Note: the PDK is modified. The flow below ran on ASAP7 with modified .lib files, in which the cells' delays, pin capacitances and power were randomly rescaled. The results are therefore not those of the original ASAP7. The other PDK files (.lef, .gds, wire RC) are unchanged.

$ cat config.mk
export PLATFORM = asap7
export DESIGN_NAME = draw_engine
export DESIGN_NICKNAME = d
export VERILOG_FILES = /design/src/rtl/draw_engine_pkg.sv /design/src/rtl/draw_scan_counter.sv /design/src/rtl/draw_engine.sv
export SDC_FILE = /design/constraint.sdc
export NUM_CORES = 1
export LEC_CHECK = 0
export ABC_AREA = 0
export BC_NLDM_LIB_FILES = /design/modified/asap7sc7p5t_AO_RVT_FF_nldm_211120.lib /design/modified/asap7sc7p5t_INVBUF_RVT_FF_nldm_220122.lib /design/modified/asap7sc7p5t_OA_RVT_FF_nldm_211120.lib /design/modified/asap7sc7p5t_SIMPLE_RVT_FF_nldm_211120.lib /design/modified/asap7sc7p5t_SEQ_RVT_FF_nldm_220123.lib
export BUFFER_PORTS_ARGS = -buffer_cell BUFx2_ASAP7_75t_R
export CAP_MARGIN = 20
export CORE_MARGIN = 1
export CORE_UTILIZATION = 26
export CORNER = BC
export DETAILED_ROUTE_END_ITERATION = 16
export PLACE_DENSITY = 0.45
export SLEW_MARGIN = 20
export SYNTH_ARGS = -nofsm -noshare
export SYNTH_HDL_FRONTEND = slang
export SYNTH_SLANG_ARGS = --single-unit
export TNS_END_PERCENT = 10
$ cat constraint.sdc
# times in ps, capacitances in fF
create_clock -name clock -period 410 [get_ports clock]
set_input_delay 20.5 -clock clock [delete_from_list [all_inputs] [get_ports clock]]
set_output_delay 20.5 -clock clock [all_outputs]
set_load 3 [all_outputs]
$ cat src/rtl/draw_engine_pkg.sv
// rtl/draw_engine_pkg.sv - shared dimensions, widths and state encodings for the draw engine
package draw_engine_pkg;
    localparam int SCREEN_W = 160;
    localparam int SCREEN_H = 120;
    localparam int SPRITE_W = 16;
    localparam int SPRITE_H = 16;
    localparam int COLOUR_W = 3;

    localparam int X_W    = 8;
    localparam int Y_W    = 7;
    localparam int MAP_AW = 15;
    localparam int SPR_XW = 4;
    localparam int SPR_YW = 4;
    localparam int SPR_AW = 8;

    localparam logic [COLOUR_W-1:0] TRANSPARENT = 3'b101;

    typedef enum logic [3:0] {
        S_IDLE       = 4'd0,
        S_MAP        = 4'd1,
        S_MAP_FLUSH  = 4'd2,
        S_MAP_DONE   = 4'd3,
        S_LINK       = 4'd4,
        S_LINK_FLUSH = 4'd5,
        S_LINK_DONE  = 4'd6,
        S_WAIT       = 4'd7
    } state_e;
endpackage

$ cat src/rtl/draw_scan_counter.sv
// rtl/draw_scan_counter.sv - row-major x/y scan with a running linear address and last-pixel flag
module draw_scan_counter #(
    parameter int W  = 160,
    parameter int H  = 120,
    parameter int XW = 8,
    parameter int YW = 7,
    parameter int AW = 15
) (
    input  logic          clk_i,
    input  logic          rst_i,
    input  logic          en_i,
    output logic [XW-1:0] x_o,
    output logic [YW-1:0] y_o,
    output logic [AW-1:0] addr_o,
    output logic          last_o
);
    logic [XW-1:0] x_q;
    logic [YW-1:0] y_q;
    logic [AW-1:0] addr_q;
    logic          x_end;

    assign x_end  = (x_q == XW'(W - 1));
    assign last_o = x_end && (y_q == YW'(H - 1));
    assign x_o    = x_q;
    assign y_o    = y_q;
    assign addr_o = addr_q;

    // Wrapping to zero on the last pixel leaves the counter ready for the next scan.
    always_ff @(posedge clk_i or posedge rst_i) begin
        if (rst_i) begin
            x_q    <= '0;
            y_q    <= '0;
            addr_q <= '0;
        end else if (en_i) begin
            if (last_o) begin
                x_q    <= '0;
                y_q    <= '0;
                addr_q <= '0;
            end else begin
                addr_q <= addr_q + AW'(1);
                if (x_end) begin
                    x_q <= '0;
                    y_q <= y_q + YW'(1);
                end else begin
                    x_q <= x_q + XW'(1);
                end
            end
        end
    end
endmodule

$ cat src/rtl/draw_engine.sv
// rtl/draw_engine.sv - background and Link sprite renderer driving the VGA adapter plot port
module draw_engine
    import draw_engine_pkg::*;
(
    input  logic                clock,
    input  logic                reset,
    input  logic                draw_map,
    input  logic                draw_link,
    input  logic [X_W-1:0]      link_x,
    input  logic [Y_W-1:0]      link_y,
    output logic [MAP_AW-1:0]   map_rom_addr,
    input  logic [COLOUR_W-1:0] map_rom_data,
    output logic [SPR_AW-1:0]   link_rom_addr,
    input  logic [COLOUR_W-1:0] link_rom_data,
    output logic [X_W-1:0]      vga_x,
    output logic [Y_W-1:0]      vga_y,
    output logic [COLOUR_W-1:0] vga_colour,
    output logic                vga_plot,
    output logic                draw_map_done,
    output logic                draw_link_done,
    output logic                busy
);
    state_e state_q, state_d;
    logic   flush_q;

    logic [X_W-1:0]    map_x;
    logic [Y_W-1:0]    map_y;
    logic              map_last, map_en;
    logic [SPR_XW-1:0] spr_x;
    logic [SPR_YW-1:0] spr_y;
    logic              spr_last, spr_en;

    logic [X_W-1:0] link_x_q;
    logic [Y_W-1:0] link_y_q;
    logic           link_start;

    logic           s1_valid_q, s1_sprite_q;
    logic [X_W:0]   s1_x_q, s1_x_d;
    logic [Y_W:0]   s1_y_q, s1_y_d;

    logic [COLOUR_W-1:0] pix_colour;
    logic                plot_d;
    logic                vga_plot_q;
    logic [X_W-1:0]      vga_x_q;
    logic [Y_W-1:0]      vga_y_q;
    logic [COLOUR_W-1:0] vga_colour_q;

    assign map_en     = (state_q == S_MAP);
    assign spr_en     = (state_q == S_LINK);
    assign link_start = (state_q == S_IDLE) && !draw_map && draw_link;

    draw_scan_counter #(.W(SCREEN_W), .H(SCREEN_H), .XW(X_W), .YW(Y_W), .AW(MAP_AW)) u_map_scan (
        .clk_i(clock), .rst_i(reset), .en_i(map_en),
        .x_o(map_x), .y_o(map_y), .addr_o(map_rom_addr), .last_o(map_last)
    );

    draw_scan_counter #(.W(SPRITE_W), .H(SPRITE_H), .XW(SPR_XW), .YW(SPR_YW), .AW(SPR_AW)) u_spr_scan (
        .clk_i(clock), .rst_i(reset), .en_i(spr_en),
        .x_o(spr_x), .y_o(spr_y), .addr_o(link_rom_addr), .last_o(spr_last)
    );

    always_comb begin
        state_d = state_q;
        case (state_q)
            S_IDLE: begin
                if (draw_map)       state_d = S_MAP;
                else if (draw_link) state_d = S_LINK;
            end
            S_MAP:        if (map_last) state_d = S_MAP_FLUSH;
            S_MAP_FLUSH:  if (flush_q)  state_d = S_MAP_DONE;
            S_MAP_DONE:   state_d = S_WAIT;
            S_LINK:       if (spr_last) state_d = S_LINK_FLUSH;
            S_LINK_FLUSH: if (flush_q)  state_d = S_LINK_DONE;
            S_LINK_DONE:  state_d = S_WAIT;
            S_WAIT:       if (!draw_map && !draw_link) state_d = S_IDLE;
            default:      state_d = S_IDLE;
        endcase
    end

    // Coordinates travel one stage behind the address so they meet the ROM data.
    always_comb begin
        s1_x_d = {1'b0, map_x};
        s1_y_d = {1'b0, map_y};
        if (spr_en) begin
            s1_x_d = {1'b0, link_x_q} + {{(X_W + 1 - SPR_XW){1'b0}}, spr_x};
            s1_y_d = {1'b0, link_y_q} + {{(Y_W + 1 - SPR_YW){1'b0}}, spr_y};
        end
    end

    assign pix_colour = s1_sprite_q ? link_rom_data : map_rom_data;
    assign plot_d     = s1_valid_q && (!s1_sprite_q ||
                        ((pix_colour != TRANSPARENT) &&
                         (s1_x_q < (X_W + 1)'(SCREEN_W)) &&
                         (s1_y_q < (Y_W + 1)'(SCREEN_H))));

    always_ff @(posedge clock or posedge reset) begin
        if (reset) begin
            state_q      <= S_IDLE;
            flush_q      <= 1'b0;
            link_x_q     <= '0;
            link_y_q     <= '0;
            s1_valid_q   <= 1'b0;
            s1_sprite_q  <= 1'b0;
            s1_x_q       <= '0;
            s1_y_q       <= '0;
            vga_plot_q   <= 1'b0;
            vga_x_q      <= '0;
            vga_y_q      <= '0;
            vga_colour_q <= '0;
        end else begin
            state_q     <= state_d;
            flush_q     <= (state_q == S_MAP_FLUSH) || (state_q == S_LINK_FLUSH);
            if (link_start) begin
                link_x_q <= link_x;
                link_y_q <= link_y;
            end
            s1_valid_q  <= map_en || spr_en;
            s1_sprite_q <= spr_en;
            s1_x_q      <= s1_x_d;
            s1_y_q      <= s1_y_d;
            vga_plot_q  <= plot_d;
            if (plot_d) begin
                vga_x_q      <= s1_x_q[X_W-1:0];
                vga_y_q      <= s1_y_q[Y_W-1:0];
                vga_colour_q <= pix_colour;
            end
        end
    end

    assign vga_plot       = vga_plot_q;
    assign vga_x          = vga_x_q;
    assign vga_y          = vga_y_q;
    assign vga_colour     = vga_colour_q;
    assign draw_map_done  = (state_q == S_MAP_DONE);
    assign draw_link_done = (state_q == S_LINK_DONE);
    assign busy           = (state_q != S_IDLE);
endmodule

$ cat asap7_excerpts/config.mk
# Some lines of asap7/config.mk
# A value set with ?= is a default, which the design's own settings replace.
export DONT_USE_CELLS          = *x1p*_ASAP7* *xp*_ASAP7*
export DONT_USE_CELLS          += SDF* ICG*
export IO_PLACER_H             ?= M4
export IO_PLACER_V             ?= M5
export PLACE_DENSITY ?= 0.60
export MIN_ROUTING_LAYER       ?= M2
export MIN_CLK_ROUTING_LAYER   ?= M4
export MAX_ROUTING_LAYER       ?= M7
$ cat asap7_excerpts/tech.lef
# Some lines of asap7/lef/asap7_tech_1x_201209.lef
LAYER M1
  TYPE ROUTING ;
  DIRECTION VERTICAL ;
  PITCH 0.036 ;
  WIDTH 0.018 ;
END M1
LAYER M2
  TYPE ROUTING ;
  DIRECTION HORIZONTAL ;
  WIDTH 0.018 ;
  PITCH 0.045 0.036 ;
END M2
LAYER M3
  TYPE ROUTING ;
  DIRECTION VERTICAL ;
  PITCH 0.036 ;
  WIDTH 0.018 ;
END M3
LAYER M4
  TYPE ROUTING ;
  DIRECTION HORIZONTAL ;
  PITCH 0.048 ;
  WIDTH 0.024 ;
END M4
LAYER M5
  TYPE ROUTING ;
  DIRECTION VERTICAL ;
  PITCH 0.048 ;
  WIDTH 0.024 ;
END M5
LAYER M6
  TYPE ROUTING ;
  DIRECTION HORIZONTAL ;
  PITCH 0.064 ;
  WIDTH 0.032 ;
END M6
LAYER M7
  TYPE ROUTING ;
  DIRECTION VERTICAL ;
  PITCH 0.064 ;
  WIDTH 0.032 ;
  TYPE ROUTING ;
  DIRECTION VERTICAL ;
END M7
# Some lines of asap7/lef/asap7sc7p5t_28_R_1x_220121a.lef
SITE asap7sc7p5t
  CLASS CORE ;
  SIZE 0.054 BY 0.270 ;
END asap7sc7p5t
$ cat asap7_excerpts/setRC.tcl
# Some lines of asap7/setRC.tcl
# Resistance in kohm and capacitance in fF, per um of wire. Final timing uses extracted values instead.
set_layer_rc -layer M2 -resistance 4.62311E-02 -capacitance 1.84542E-01
set_layer_rc -layer M3 -resistance 3.63251E-02 -capacitance 1.53955E-01
set_layer_rc -layer M4 -resistance 2.03083E-02 -capacitance 1.89434E-01
set_layer_rc -layer M5 -resistance 1.93005E-02 -capacitance 1.71593E-01
set_layer_rc -layer M6 -resistance 1.18619E-02 -capacitance 1.76146E-01
set_layer_rc -layer M7 -resistance 1.25311E-02 -capacitance 1.47030E-01
set_wire_rc -signal -resistance 3.23151E-02 -capacitance 1.73323E-01
set_wire_rc -clock -resistance 5.13971E-02 -capacitance 1.44549E-01
$ cat asap7_excerpts/modified/cells.lib
/* modified .lib (not the original values) */
/* An excerpt, not the whole library; the values are the modified ones that the flow read. Cells:
   for some kinds of gate, the type with the most total area after synthesis. It also covers part of
   the worst setup path after synthesis. Some of that path's arcs have their delay table, with only
   the index points near the path's slews and loads. Of an arc's conditions, only those that set its
   delay on the path are kept. The other tables are samples, cut to their first index points. Units
   and nominal conditions, the same in each file, are given once. Everything else is left out. */
/* /design/modified/asap7sc7p5t_AO_RVT_FF_nldm_211120.lib (modified) */
library (asap7sc7p5t_AO_RVT_FF_nldm_211120) {
  delay_model : table_lookup;
  capacitive_load_unit (1,ff);
  leakage_power_unit : "1pW";
  time_unit : "1ps";
  voltage_unit : "1V";
  nom_voltage : 0.77;
  lu_table_template (delay_template_7x7_x1) {
    variable_1 : input_net_transition;
    variable_2 : total_output_net_capacitance;
  }
  cell (AO21x1_ASAP7_75t_R) {
    area : 0.08748;
    pin (Y) {
      direction : output;
      function : "(A1 * A2) + (B)";
      timing () {
        related_pin : "A2";
        timing_sense : positive_unate;
        timing_type : combinational;
        cell_rise (delay_template_7x7_x1) {
          index_1 ("5, 10, 20");
          index_2 ("0.72, 1.44");
          values ( \
            "10.5319, 12.4618", \
            "11.707, 13.6343", \
            "13.5518, 15.5262" \
          );
        }
      }
    }
    pin (A1) {
      direction : input;
      capacitance : 0.638608;
    }
    pin (A2) {
      direction : input;
      capacitance : 0.653198;
    }
    pin (B) {
      direction : input;
      capacitance : 0.653497;
    }
  }
  cell (AOI21x1_ASAP7_75t_R) {
    area : 0.11664;
    leakage_power () {
      value : 67.8658;
    }
    pin (Y) {
      direction : output;
      function : "(!A1 * !B) + (!A2 * !B)";
    }
    pin (A1) {
      direction : input;
      capacitance : 1.27698;
    }
    pin (A2) {
      direction : input;
      capacitance : 1.12246;
    }
    pin (B) {
      direction : input;
      capacitance : 1.27887;
    }
  }
}
/* /design/modified/asap7sc7p5t_INVBUF_RVT_FF_nldm_220122.lib (modified) */
library (asap7sc7p5t_INVBUF_RVT_FF_nldm_211120) {
  lu_table_template (delay_template_7x7_x1) {
    variable_1 : input_net_transition;
    variable_2 : total_output_net_capacitance;
  }
  cell (BUFx2_ASAP7_75t_R) {
    area : 0.0729;
    leakage_power () {
      value : 93.0671;
    }
    pin (Y) {
      direction : output;
      function : "A";
      timing () {
        related_pin : "A";
        timing_sense : positive_unate;
        timing_type : combinational;
        cell_rise (delay_template_7x7_x1) {
          index_1 ("5, 10");
          index_2 ("1.44, 2.88");
          values ( \
            "7.31481, 8.63311", \
            "8.19375, 9.50868" \
          );
        }
      }
    }
    pin (A) {
      direction : input;
      capacitance : 0.582812;
    }
  }
  cell (INVx1_ASAP7_75t_R) {
    area : 0.04374;
    leakage_power () {
      value : 28.0499;
    }
    pin (Y) {
      direction : output;
      function : "!A";
      timing () {
        related_pin : "A";
        timing_sense : negative_unate;
        timing_type : combinational;
        cell_rise (delay_template_7x7_x1) {
          index_1 ("5, 10, 20");
          index_2 ("0.72, 1.44");
          values ( \
            "3.50068, 4.83177", \
            "4.49689, 5.96524", \
            "5.90671, 7.85713" \
          );
        }
      }
    }
    pin (A) {
      direction : input;
      capacitance : 0.574321;
    }
  }
}
/* /design/modified/asap7sc7p5t_OA_RVT_FF_nldm_211120.lib (modified) */
library (asap7sc7p5t_OA_RVT_FF_nldm_211120) {
  lu_table_template (delay_template_7x7_x1) {
    variable_1 : input_net_transition;
    variable_2 : total_output_net_capacitance;
  }
  power_lut_template (power_template_7x7_x1) {
    variable_1 : input_transition_time;
    variable_2 : total_output_net_capacitance;
  }
  cell (OA21x2_ASAP7_75t_R) {
    area : 0.10206;
    leakage_power () {
      value : 123.129;
    }
    pin (Y) {
      direction : output;
      function : "(A1 * B) + (A2 * B)";
      timing () {
        related_pin : "A1";
        timing_sense : positive_unate;
        timing_type : combinational;
        cell_rise (delay_template_7x7_x1) {
          index_1 ("5, 10");
          index_2 ("1.44, 2.88, 5.76");
          values ( \
            "14.0443, 16.3166, 20.209", \
            "15.3566, 17.6295, 21.5188" \
          );
        }
      }
      internal_power () {
        related_pin : "B";
        when : "(!A1 * A2)";
        rise_power (power_template_7x7_x1) {
          index_1 ("5, 10");
          index_2 ("1.44, 2.88, 5.76");
          values ( \
            "0.185724, 0.194319, 0.203897", \
            "0.180677, 0.188702, 0.198789" \
          );
        }
      }
    }
    pin (A1) {
      direction : input;
      capacitance : 0.43285;
    }
    pin (A2) {
      direction : input;
      capacitance : 0.453943;
    }
    pin (B) {
      direction : input;
      capacitance : 0.445425;
    }
  }
}
/* /design/modified/asap7sc7p5t_SIMPLE_RVT_FF_nldm_211120.lib (modified) */
library (asap7sc7p5t_SIMPLE_RVT_FF_nldm_250407) {
  lu_table_template (delay_template_7x7) {
    variable_1 : input_net_transition;
    variable_2 : total_output_net_capacitance;
  }
  power_lut_template (power_template_7x7) {
    variable_1 : input_transition_time;
    variable_2 : total_output_net_capacitance;
  }
  cell (AND3x1_ASAP7_75t_R) {
    area : 0.08748;
    cell_leakage_power : 59.9685;
    leakage_power () {
      value : 59.9685;
    }
    pin (Y) {
      direction : output;
      function : "(A * B * C)";
      timing () {
        related_pin : "A";
        timing_sense : positive_unate;
        timing_type : combinational;
        cell_rise (delay_template_7x7) {
          index_1 ("5, 10, 20");
          index_2 ("0.72, 1.44, 2.88");
          values ( \
            "8.97926, 10.4386, 12.9306", \
            "9.69511, 11.1464, 13.6344", \
            "11.1141, 12.573, 15.0689" \
          );
        }
      }
      internal_power () {
        related_pin : "C";
        rise_power (power_template_7x7) {
          index_1 ("5, 10, 20");
          index_2 ("0.72, 1.44, 2.88");
          values ( \
            "0.311427, 0.319885, 0.33009", \
            "0.302244, 0.310611, 0.320848", \
            "0.293724, 0.299197, 0.308317" \
          );
        }
      }
    }
    pin (A) {
      direction : input;
      capacitance : 0.685988;
    }
    pin (B) {
      direction : input;
      capacitance : 0.643069;
    }
    pin (C) {
      direction : input;
      capacitance : 0.677688;
    }
  }
  cell (FAx1_ASAP7_75t_R) {
    area : 0.20412;
    pin (CON) {
      direction : output;
      function : "(!A * !B) + (!A * !CI) + (!B * !CI)";
      timing () {
        related_pin : "CI";
        timing_sense : negative_unate;
        timing_type : combinational;
        when : "(A * !B)";
        cell_fall (delay_template_7x7) {
          index_1 ("5, 10, 20");
          index_2 ("1.44, 2.88");
          values ( \
            "8.55793, 12.1871", \
            "9.45652, 13.1028", \
            "11.2886, 14.9448" \
          );
        }
      }
    }
    pin (SN) {
      direction : output;
      function : "(A * B * !CI) + (A * !B * CI) + (!A * B * CI) + (!A * !B * !CI)";
    }
    pin (A) {
      direction : input;
      capacitance : 2.10458;
    }
    pin (B) {
      direction : input;
      capacitance : 2.30924;
    }
    pin (CI) {
      direction : input;
      capacitance : 1.70083;
    }
  }
  cell (MAJx2_ASAP7_75t_R) {
    area : 0.13122;
    cell_leakage_power : 136.354;
    leakage_power () {
      value : 136.354;
    }
    pin (Y) {
      direction : output;
      function : "(A * B) + (A * C) + (B * C)";
      timing () {
        related_pin : "C";
        timing_sense : positive_unate;
        timing_type : combinational;
        when : "(!A * B)";
        cell_fall (delay_template_7x7) {
          index_1 ("5, 10, 20");
          index_2 ("1.44, 2.88");
          values ( \
            "11.882, 13.4345", \
            "12.7079, 14.2591", \
            "14.1978, 15.7456" \
          );
        }
      }
    }
    pin (A) {
      direction : input;
      capacitance : 0.679892;
    }
    pin (B) {
      direction : input;
      capacitance : 1.28822;
    }
    pin (C) {
      direction : input;
      capacitance : 1.10937;
    }
  }
  cell (NAND2x1_ASAP7_75t_R) {
    area : 0.08748;
    cell_leakage_power : 76.6739;
    leakage_power () {
      value : 76.6739;
    }
    pin (Y) {
      direction : output;
      function : "(!A) + (!B)";
      timing () {
        related_pin : "A";
        timing_sense : negative_unate;
        timing_type : combinational;
        cell_rise (delay_template_7x7) {
          index_1 ("5, 10");
          index_2 ("0.72, 1.44, 2.88");
          values ( \
            "6.97945, 8.78148, 12.2844", \
            "8.45458, 10.2674, 13.7941" \
          );
        }
      }
    }
    pin (A) {
      direction : input;
      capacitance : 0.830815;
    }
    pin (B) {
      direction : input;
      capacitance : 0.832023;
    }
  }
  cell (NOR2x1_ASAP7_75t_R) {
    area : 0.08748;
    cell_leakage_power : 27.065;
    leakage_power () {
      value : 27.065;
    }
    pin (Y) {
      direction : output;
      function : "(!A * !B)";
      timing () {
        related_pin : "A";
        timing_sense : negative_unate;
        timing_type : combinational;
        cell_rise (delay_template_7x7) {
          index_1 ("20, 40");
          index_2 ("1.44, 2.88, 5.76");
          values ( \
            "12.0373, 16.2116, 23.694", \
            "14.7139, 19.708, 28.227" \
          );
        }
      }
    }
    pin (A) {
      direction : input;
      capacitance : 0.904235;
    }
    pin (B) {
      direction : input;
      capacitance : 0.916478;
    }
  }
  cell (OR3x1_ASAP7_75t_R) {
    area : 0.08748;
    cell_leakage_power : 42.2279;
    leakage_power () {
      value : 42.2279;
    }
    pin (Y) {
      direction : output;
      function : "(A) + (B) + (C)";
    }
    pin (A) {
      direction : input;
      capacitance : 0.594862;
    }
    pin (B) {
      direction : input;
      capacitance : 0.558;
    }
    pin (C) {
      direction : input;
      capacitance : 0.588104;
    }
  }
  cell (OR4x1_ASAP7_75t_R) {
    area : 0.10206;
    pin (Y) {
      direction : output;
      function : "(A) + (B) + (C) + (D)";
      timing () {
        related_pin : "D";
        timing_sense : positive_unate;
        timing_type : combinational;
        cell_fall (delay_template_7x7) {
          index_1 ("5, 10");
          index_2 ("1.44, 2.88");
          values ( \
            "16.7295, 19.5066", \
            "17.1973, 19.9715" \
          );
        }
      }
    }
    pin (A) {
      direction : input;
      capacitance : 0.597806;
    }
    pin (B) {
      direction : input;
      capacitance : 0.558417;
    }
    pin (C) {
      direction : input;
      capacitance : 0.557224;
    }
    pin (D) {
      direction : input;
      capacitance : 0.573703;
    }
  }
  cell (TIEHIx1_ASAP7_75t_R) {
    area : 0.04374;
    cell_leakage_power : 0.510259;
    leakage_power () {
      value : 0.510259;
    }
    pin (H) {
      direction : output;
      function : "1";
    }
  }
  cell (XNOR2x2_ASAP7_75t_R) {
    area : 0.16038;
    cell_leakage_power : 131.21;
    leakage_power () {
      value : 131.21;
    }
    pin (Y) {
      direction : output;
      function : "(A * B) + (!A * !B)";
    }
    pin (A) {
      direction : input;
      capacitance : 1.01731;
    }
    pin (B) {
      direction : input;
      capacitance : 0.95348;
    }
  }
  cell (XOR2x2_ASAP7_75t_R) {
    area : 0.16038;
    pin (Y) {
      direction : output;
      function : "(A * !B) + (!A * B)";
      timing () {
        related_pin : "B";
        timing_sense : non_unate;
        timing_type : combinational;
        cell_rise (delay_template_7x7) {
          index_1 ("5, 10, 20");
          index_2 ("1.44, 2.88, 5.76");
          values ( \
            "25.4192, 28.2207, 33.0147", \
            "27.1695, 29.979, 34.761", \
            "30.337, 33.144, 37.9284" \
          );
        }
      }
    }
    pin (A) {
      direction : input;
      capacitance : 0.936076;
    }
    pin (B) {
      direction : input;
      capacitance : 1.01684;
    }
  }
}
/* /design/modified/asap7sc7p5t_SEQ_RVT_FF_nldm_220123.lib (modified) */
library (asap7sc7p5t_SEQ_RVT_FF_nldm_220123) {
  lu_table_template (delay_template_7x7) {
    variable_1 : input_net_transition;
    variable_2 : total_output_net_capacitance;
  }
  power_lut_template (passive_power_template_7x1) {
    variable_1 : input_transition_time;
  }
  cell (DFFASRHQNx1_ASAP7_75t_R) {
    area : 0.37908;
    leakage_power () {
      value : 141.097;
    }
    pin (QN) {
      direction : output;
      function : "IQN";
      timing () {
        related_pin : "CLK";
        timing_sense : non_unate;
        timing_type : rising_edge;
        cell_fall (delay_template_7x7) {
          index_1 ("5, 10, 20");
          index_2 ("2.88, 5.76, 11.52");
          values ( \
            "30.8594, 37.2173, 47.471", \
            "31.8744, 38.2304, 48.4837", \
            "33.7254, 40.0818, 50.3333" \
          );
        }
      }
    }
    pin (CLK) {
      direction : input;
      capacitance : 0.392459;
      internal_power () {
        when : "(!D * !RESETN * !SETN * !QN)";
        rise_power (passive_power_template_7x1) {
          index_1 ("5, 10, 20");
          values ( \
            "0.337845, 0.332957, 0.328222" \
          );
        }
      }
    }
    pin (D) {
      direction : input;
      capacitance : 0.486275;
    }
    pin (RESETN) {
      direction : input;
      capacitance : 0.626269;
    }
    pin (SETN) {
      direction : input;
      capacitance : 0.908279;
    }
    ff (IQN,IQNN) {
      clear : "!SETN";
      clocked_on : "CLK";
      next_state : "!D";
      preset : "!RESETN";
    }
  }
}
Results with the modified .lib:
# Word-level counts from Yosys, hierarchy flattened
# Cells that the tools add are included.
[classes] n_mux=21 reduce_logical=22 n_eq_ne=18 n_lt_le_gt_ge=2 addsub=8
[op_table] operator="two-way mux 4 bit" n=11
[op_table] operator="two-way mux 8 bit" n=4
[op_table] operator="one-hot mux 4 bit (7 select lines)" n=1
[op_table] operator="adder 8 x 1 -> 8 bit (second input constant)" n=2
[op_table] operator="equality test 4 x 3 -> 1 bit (second input constant)" n=4
[op_table] operator="adder 15 x 1 -> 15 bit (second input constant)" n=1
[op_table] operator="two-way mux 15 bit" n=1
[op_table] operator="two-way mux 7 bit" n=2
[op_table] operator="inequality test 2 bit (second input constant)" n=5
[op_table] operator="adder 8 x 4 -> 9 bit" n=1
[op_table] operator="< comparator 9 x 8 -> 1 bit (second input constant)" n=1
[op_table] operator="two-way mux 9 bit" n=1
[op_table] operator="adder 4 x 1 -> 4 bit (second input constant)" n=2
[op_table] operator="adder 7 x 4 -> 8 bit" n=1
[op_table] operator="equality test 4 x 2 -> 1 bit (second input constant)" n=2
[op_table] operator="equality test 4 bit (second input constant)" n=2
[op_table] operator="equality test 8 bit (second input constant)" n=1
[op_table] operator="logical AND 1 bit" n=8
[op_table] operator="< comparator 8 x 7 -> 1 bit (second input constant)" n=1
[op_table] operator="adder 7 x 1 -> 7 bit (second input constant)" n=1
[op_table] operator="equality test 7 bit (second input constant)" n=1
[op_table] operator="inequality test 3 bit (second input constant)" n=2
[op_table] operator="AND reduction 6 bit" n=1
[op_table] operator="equality test 4 x 1 -> 1 bit (second input constant)" n=1
[op_table] operator="8 further kinds" n=14
[totals] register_bits=104 out_inout_bits=45 elab_cells=89

# Depth between registers and ports, before layout
[logic_depth] ltp_word=6 mapped_depth=8 depth_no_buf=7

# Hierarchy
# Synthesis repeated with hierarchy kept, for this count alone.
[hier_totals] cells_unflattened=552 hier_area_um2=80.977
[modules_own_cells] mod="draw_engine" instances=1 area_each_um2=44.746 cells_per_inst=299
[modules_own_cells] mod="draw_scan_counter at u_map_scan" instances=1 area_each_um2=24.640 cells_per_inst=175
[modules_own_cells] mod="draw_scan_counter at u_spr_scan" instances=1 area_each_um2=11.591 cells_per_inst=78

# Worst setup path after synthesis
# Ideal clock, no wire load.
[synth_timing] path_kind="reg2reg" start="register u_spr_scan.x_q[0], in the netlist u_spr_scan.x_o[0]" end="register s1_x_q[7]" stages_incl_launch_ff=8 setup_time_ps=9.6 slack_ps=260.8 arrival_ps=139.5 cell_sequence="DFFASRHQNx1 NOR2x1 FAx1 MAJx2 MAJx2 OR4x1 XOR2x2 AO21x1"
[synth_via] elab_chain_len=2
[synth_rtl] item="start, declared" line_no="draw_scan_counter.sv:17" rtl="logic [XW-1:0] x_q;"
[synth_rtl] item="start signal, assigned" line_no="draw_scan_counter.sv:45" rtl="x_q <= x_q + XW'(1);"
[synth_rtl] item="adder 8 x 4 -> 9 bit" line_no="draw_engine.sv:85" rtl="s1_x_d = {1'b0, link_x_q} + {{(X_W + 1 - SPR_XW){1'b0}}, spr_x};"
[synth_rtl] item="two-way mux 9 bit" line_no="draw_engine.sv:84" rtl="if (spr_en) begin"
[synth_rtl] item="via s1_x_d[7]" line_no="draw_engine.sv:38" rtl="logic [X_W:0] s1_x_q, s1_x_d;"
[synth_rtl] item="end signal, assigned" line_no="draw_engine.sv:104" rtl="s1_x_q <= '0;"
[synth_rtl] item="end signal, assigned" line_no="draw_engine.sv:119" rtl="s1_x_q <= s1_x_d;"
[synth_rtl] item="end, declared" line_no="draw_engine.sv:38"
# The timed path passes the listed nets, and every way through them passes these cells.
# A chain may end at the register's enable or synchronous reset.

# Final worst setup path
[layout_timing] start="register s1_y_q[4]" end="register vga_colour_q[2], in the netlist vga_colour[2]"
[layout_via] elab_chain_len=4
[layout_rtl] item="start, declared" line_no="draw_engine.sv:39" rtl="logic [Y_W:0] s1_y_q, s1_y_d;"
[layout_rtl] item="start signal, assigned" line_no="draw_engine.sv:120" rtl="s1_y_q <= s1_y_d;"
[layout_rtl] item="< comparator 8 x 7 -> 1 bit" line_no="draw_engine.sv:94" rtl="(s1_y_q < (Y_W + 1)'(SCREEN_H))));"
[layout_rtl] item="logical AND 1 bit" line_no="draw_engine.sv:93" rtl="(s1_x_q < (X_W + 1)'(SCREEN_W)) &&"
[layout_rtl] item="logical OR 1 bit" line_no="draw_engine.sv:91" rtl="assign plot_d = s1_valid_q && (!s1_sprite_q ||"
[layout_rtl] item="logical AND 1 bit" line_no="draw_engine.sv:91"
[layout_rtl] item="end signal, assigned" line_no="draw_engine.sv:125" rtl="vga_colour_q <= pix_colour;"
[layout_rtl] item="end, declared" line_no="draw_engine.sv:46" rtl="logic [COLOUR_W-1:0] vga_colour_q;"
# Every way passes these cells.

# The excerpt's cells in the synthesized netlist
[synth_cell_usage] cell="DFFASRHQNx1" n=103 area_um2=39.045
[synth_cell_usage] cell="OA21x2" n=34 area_um2=3.470
[synth_cell_usage] cell="AND3x1" n=36 area_um2=3.149
[synth_cell_usage] cell="INVx1" n=68 area_um2=2.974
[synth_cell_usage] cell="XNOR2x2" n=18 area_um2=2.887
[synth_cell_usage] cell="AOI21x1" n=21 area_um2=2.449
[synth_cell_usage] cell="AO21x1" n=27 area_um2=2.362
[synth_cell_usage] cell="NAND2x1" n=26 area_um2=2.274
[synth_cell_usage] cell="XOR2x2" n=13 area_um2=2.085
[synth_cell_usage] cell="OR3x1" n=22 area_um2=1.925
[synth_cell_usage] cell="OR4x1" n=13 area_um2=1.327
[synth_cell_usage] cell="BUFx2" n=12 area_um2=0.875
[synth_cell_usage] cell="NOR2x1" n=9 area_um2=0.787
[synth_cell_usage] cell="MAJx2" n=5 area_um2=0.656
[synth_cell_usage] cell="FAx1" n=2 area_um2=0.408
[synth_cell_usage] cell="TIEHIx1" n=1 area_um2=0.044
[synth_cell_usage] cell="other types (24)" n=105 area_um2=11.649
[synth_cell_usage] cell="all cells" n=515 area_um2=78.368

# Worst setup path after synthesis, arc by arc
# Ideal clock, no wire load.
[synth_launch] path_kind="reg2reg" launch_clk_at_ps=0.0
[synth_arcs] cell="DFFASRHQNx1" arc="CLK -> QN" edge_in_out="rise -> fall" input_transition_ps=0.0 output_load_fF=4.53 cell_delay_ps=33.5 t_out_ps=33.5
[synth_arcs] cell="NOR2x1" arc="A -> Y" edge_in_out="fall -> rise" input_transition_ps=22.9 output_load_fF=2.13 cell_delay_ps=14.5 t_out_ps=48.0
[synth_arcs] cell="FAx1" arc="CI -> CON" edge_in_out="rise -> fall" input_transition_ps=18.3 output_load_fF=2.12 cell_delay_ps=12.7 t_out_ps=60.7
[synth_arcs] cell="MAJx2" arc="C -> Y" edge_in_out="fall -> fall" input_transition_ps=18.7 output_load_fF=1.11 cell_delay_ps=13.6 t_out_ps=74.3
[synth_arcs] cell="MAJx2" arc="C -> Y" edge_in_out="fall -> fall" input_transition_ps=5.1 output_load_fF=2.02 cell_delay_ps=12.5 t_out_ps=86.8
[synth_arcs] cell="OR4x1" arc="D -> Y" edge_in_out="fall -> fall" input_transition_ps=6.3 output_load_fF=1.60 cell_delay_ps=17.2 t_out_ps=104.0
[synth_arcs] cell="XOR2x2" arc="B -> Y" edge_in_out="fall -> rise" input_transition_ps=8.5 output_load_fF=0.65 cell_delay_ps=25.1 t_out_ps=129.1
[synth_arcs] cell="AO21x1" arc="A2 -> Y" edge_in_out="rise -> rise" input_transition_ps=7.2 output_load_fF=0.49 cell_delay_ps=10.4 t_out_ps=139.5
[synth_path_end] arrival_ps=139.5 t_required_ps=400.4 slack_ps=260.8

Results with the modified .lib:
==> tab_implementation.tex <==
\begin{tabular}{lr}
\hline
Metric & Value \\
\hline
\multicolumn{2}{l}{\textbf{Detailed routing}} \\
Vias/cell & 6.26 \\
DR vias & 5080 \\
Uppermost signal routing layer after detailed routing & M5 \\
WL final & 1.55 mm \\
Wire length on M3 & 738 um \\
Router iterations before antenna repair & 4 \\
Antenna viol nets, final & 0 \\
Routed length on M2 & 658 um \\
Routed wirelength normalized by instance count & 1.91 um \\
Count of routing violations after the opening detailed-route iteration & 117 \\
Count of unresolved DRC violations after routing & 0 \\
Routed wl M4 & 115 um \\
\multicolumn{2}{l}{\textbf{Clock tree}} \\
Clock sink total & 103 \\
TritonCTS clock tree & done \\
\# resized after CTS & 0 \\
Clock transition at the registers of the reported paths & 14 ps \\
TritonCTS buffer count & 9 \\
Post-CTS Hold Buffers & 0 \\
Clock Tree Root & BUFx4\_ASAP7\_75t\_R \\
Post-CTS setup buffer count & 0 \\
Max Buffers Root-to-Sink & 2 \\
Insertion delay to the later sink of the worst-skew pair & 29 ps \\
Number of levels the H-tree was split into & 3 \\
\multicolumn{2}{l}{\textbf{Setup path}} \\
Crit-path max cell delay & 48 ps \\
Cell seen most often among critical-path stages & OA21x2\_ASAP7\_75t\_R \\
Critical setup path kind & reg -> reg \\
Worst path cell trace & OR4x1 -> OA21x2 -> AO21x1 -> NAND2x2 -> OA21x2 \\
Kind of end point of the critical path & flip-flop \\
WP data arrival & 202 ps \\
Top fanout value on the critical path & 19 \\
Max stage delay cell, worst path & NAND2x2\_ASAP7\_75t\_R \\
CP startpoint kind & flip-flop \\
Required time of the worst setup path & 429 ps \\
\multicolumn{2}{l}{\textbf{STA}} \\
Hold Violations, Final & 0 \\
Achievable clock frequency & 5470 MHz \\
Final period util & 44.6\% \\
Setup repair after global routing missed its margin & no \\
Number of pins exceeding their max-slew limit in the final report & 0 \\
Slew at the pin closest to its max-slew limit & 111 ps \\
Final Worst Setup Slack & 227 ps \\
Relative slew slack & 65.3\% \\
Final setup fails & 0 \\
Hold slack & 2.39 ps \\
Tmin final & 183 ps \\
Aggregate negative setup slack & 0 ps \\
Post-Route Skew & 2.75 ps \\
\multicolumn{2}{l}{\textbf{Final layout}} \\
Share of cells above drive strength 1 & 31.3\% \\
Number of nets in the finished design & 706 \\
Syn-to-layout area delta & 18.2\% \\
Filler cells & 1389 \\
Diodes inserted & 0 \\
Design area & 92.6 um2 \\
Most frequent cells in the layout & 103 x DFFASRHQNx1\_ASAP7\_75t\_R, 103 x TIEHIx1\_ASAP7\_75t\_R, 69 x BUFx2\_ASAP7\_75t\_R \\
\multicolumn{2}{l}{\textbf{Die}} \\
Initial standard-cell utilization of the core & 26.2\% \\
Placeable Area & 300 um2 \\
Die width & 19.4 um \\
Row Count & 64 \\
DIE HEIGHT & 19.4 um \\
Total Die Area & 375 um2 \\
Total I/O pin count & 70 \\
\multicolumn{2}{l}{\textbf{Power and ir drop}} \\
Sw power & 0.000558 W \\
Switching power as a share of total power & 39.6\% \\
Portion of total power attributed to sequential cells & 43.9\% \\
Clk network pwr share & 12.9\% \\
Maximum ir drop on the vdd rail & 2.84 mV \\
Total power per unit cell area & 15200 mW/mm2 \\
Combinational power share & 43.3\% \\
LEAKAGE & 37.8 nW \\
Internal power component & 0.000851 W \\
\multicolumn{2}{l}{\textbf{Flow run}} \\
Number of maximum-capacitance violations & 0 \\
\multicolumn{2}{l}{\textbf{Yosys}} \\
Yosys reg bits & 103 \\
Mean area per synthesized cell & 0.152 um2 \\
Synthesis warning total & 1 \\
Number of unique standard cell types used by synthesis & 40 \\
Instance count of the mapped netlist & 515 \\
Netlist area before placement & 78.4 um2 \\
Proportion of synthesized chip area in sequential cells & 49.8\% \\
\multicolumn{2}{l}{\textbf{Global routing}} \\
Via count of the first global-routing pass & 4903 \\
Global route overflow & 0 \\
Maximum number of pins on one net before global-route repair & 56 \\
Wire length of the first global-routing pass & 2.50 mm \\
GR Util All Layers & 5.23\% \\
\multicolumn{2}{l}{\textbf{Placed design}} \\
Port Buffer Count & 69 \\
Final weighted congestion in routability-driven placement & 0.528 \\
HPWL after detailed placement & 1.17 mm \\
Setup Slack @ Placement & 228 ps \\
Placed Instance Area & 90.3 um2 \\
\multicolumn{2}{l}{\textbf{Worst hold path}} \\
HP Class & in -> reg \\
\multicolumn{2}{l}{\textbf{Outcome}} \\
Status & finished clean \\
\hline
\end{tabular}
-- routing by layer --
metal / vias to the layer above / global-route usage, %
M7: - / 0
M6: 0 / 0
M5: 0 / 1.35
M4: 46 / 1.90
M3: 225 / 10.3
M2: 2869 / 12.1
M1: 1940 / -
-- cells in the mapped netlist, drive strengths merged --
library cell | number | area share (%)
AND2 | 29 | 3.3
AND3 | 36 | 4.0
AND4 | 3 | 0.39
AND5 | 2 | 0.30
AO21 | 28 | 3.1
AO22 | 2 | 0.33
AO31 | 1 | 0.30
AO33 | 1 | 0.19
AOI21 | 21 | 3.1
AOI211 | 1 | 0.22
BUF | 20 | 2.2
DFFASRHQN | 103 | 50
FA | 2 | 0.52
INV | 70 | 4.0
MAJ | 5 | 0.84
NAND2 | 28 | 3.3
NOR2 | 10 | 1.2
NOR3 | 1 | 0.20
OA21 | 34 | 4.4
OA211 | 5 | 0.74
OA22 | 1 | 0.19
OA31 | 2 | 0.56
OAI21 | 15 | 2.2
OAI22 | 1 | 0.19
OR2 | 12 | 1.3
OR3 | 22 | 2.5
OR4 | 13 | 1.7
OR5 | 12 | 1.8
TIEHI | 1 | 0.056
XNOR2 | 21 | 4.4
XOR2 | 13 | 2.7
-- final timing paths --
check	from	endpoint	slack [ps]	cells after the start
max in group asynchronous	reset	state_q[2]	342	3
setup reg to reg	s1_y_q[4]	vga_colour[2]	227	5
hold reg to reg	vga_y[5]	vga_y[5]	26	1
hold / removal	link_y[5]	link_y_q[5]	2	2
min in group asynchronous	reset	vga_y[2]	19	2
setup / recovery	s1_y_q[4]	vga_colour[2]	227	5
-- metrics by stage --
stage                     std cells  utilization (%)  total power (W)
final                           812             30.9          0.00141
after global routing            812             30.9          0.00147
after CTS                       812             30.9          0.00142
after detailed placement        796             30.1          0.00124
after global placement          795             30.1          0.00124
after floorplan                 617                -          0.00114
-- layout make-up --
class	count	area, um2	share of cell area [%]
sequential	103	39.0	42.1
multi-input combinational	321	34.5	37.2
timing repair buffer	71	5.44	5.87
tie	103	4.51	4.86
tap	128	3.73	4.03
inverter	70	3.12	3.37
clock inverter	7	1.41	1.53
clock buffer	9	0.919	0.992
-- logic make-up (layout without fill, tap and decap cells) --
kind of cell / after synthesis / after routing / synth area share, %
buffers and inverters: 90 / 157 / 6.14
XOR/XNOR: 34 / 34 / 7.01
AO/OA/AOI/OAI: 112 / 112 / 15.6
adder cells (fa/ha/maj): 7 / 7 / 1.36
AND/OR/NAND/NOR: 168 / 168 / 20.0
flip-flops: 103 / 103 / 49.8
other: 1 / 103 / 0.0558
-- registers in the layout, indices dropped and copies added, names as in the netlist, 8 cells and up --
name and flops:
u_map_scan.x_o 8, s1_x_q 9, vga_x 8, link_x_q 8
u_spr_scan.addr_o 8, s1_y_q 8, u_map_scan.addr_o 15
-- worst max-delay path: cells and delay by family (launching register included) --
family          cells  cell delay [ps]
simple gates        2               64
compound gates      3               76
flops               1               28
-- power by group through the flow --
stage	clock, W	combinational, W	sequential, W
5_1_grt	0.000198	0.000646	0.000630
4_1_cts	0.000187	0.000616	0.000620
3_5_place_dp	0	0.000614	0.000629
6_report	0.000181	0.000610	0.000618
3_3_place_gp	0	0.000610	0.000626
2_1_floorplan	0	0.000548	0.000590
(Power assumes the default switching activity.)
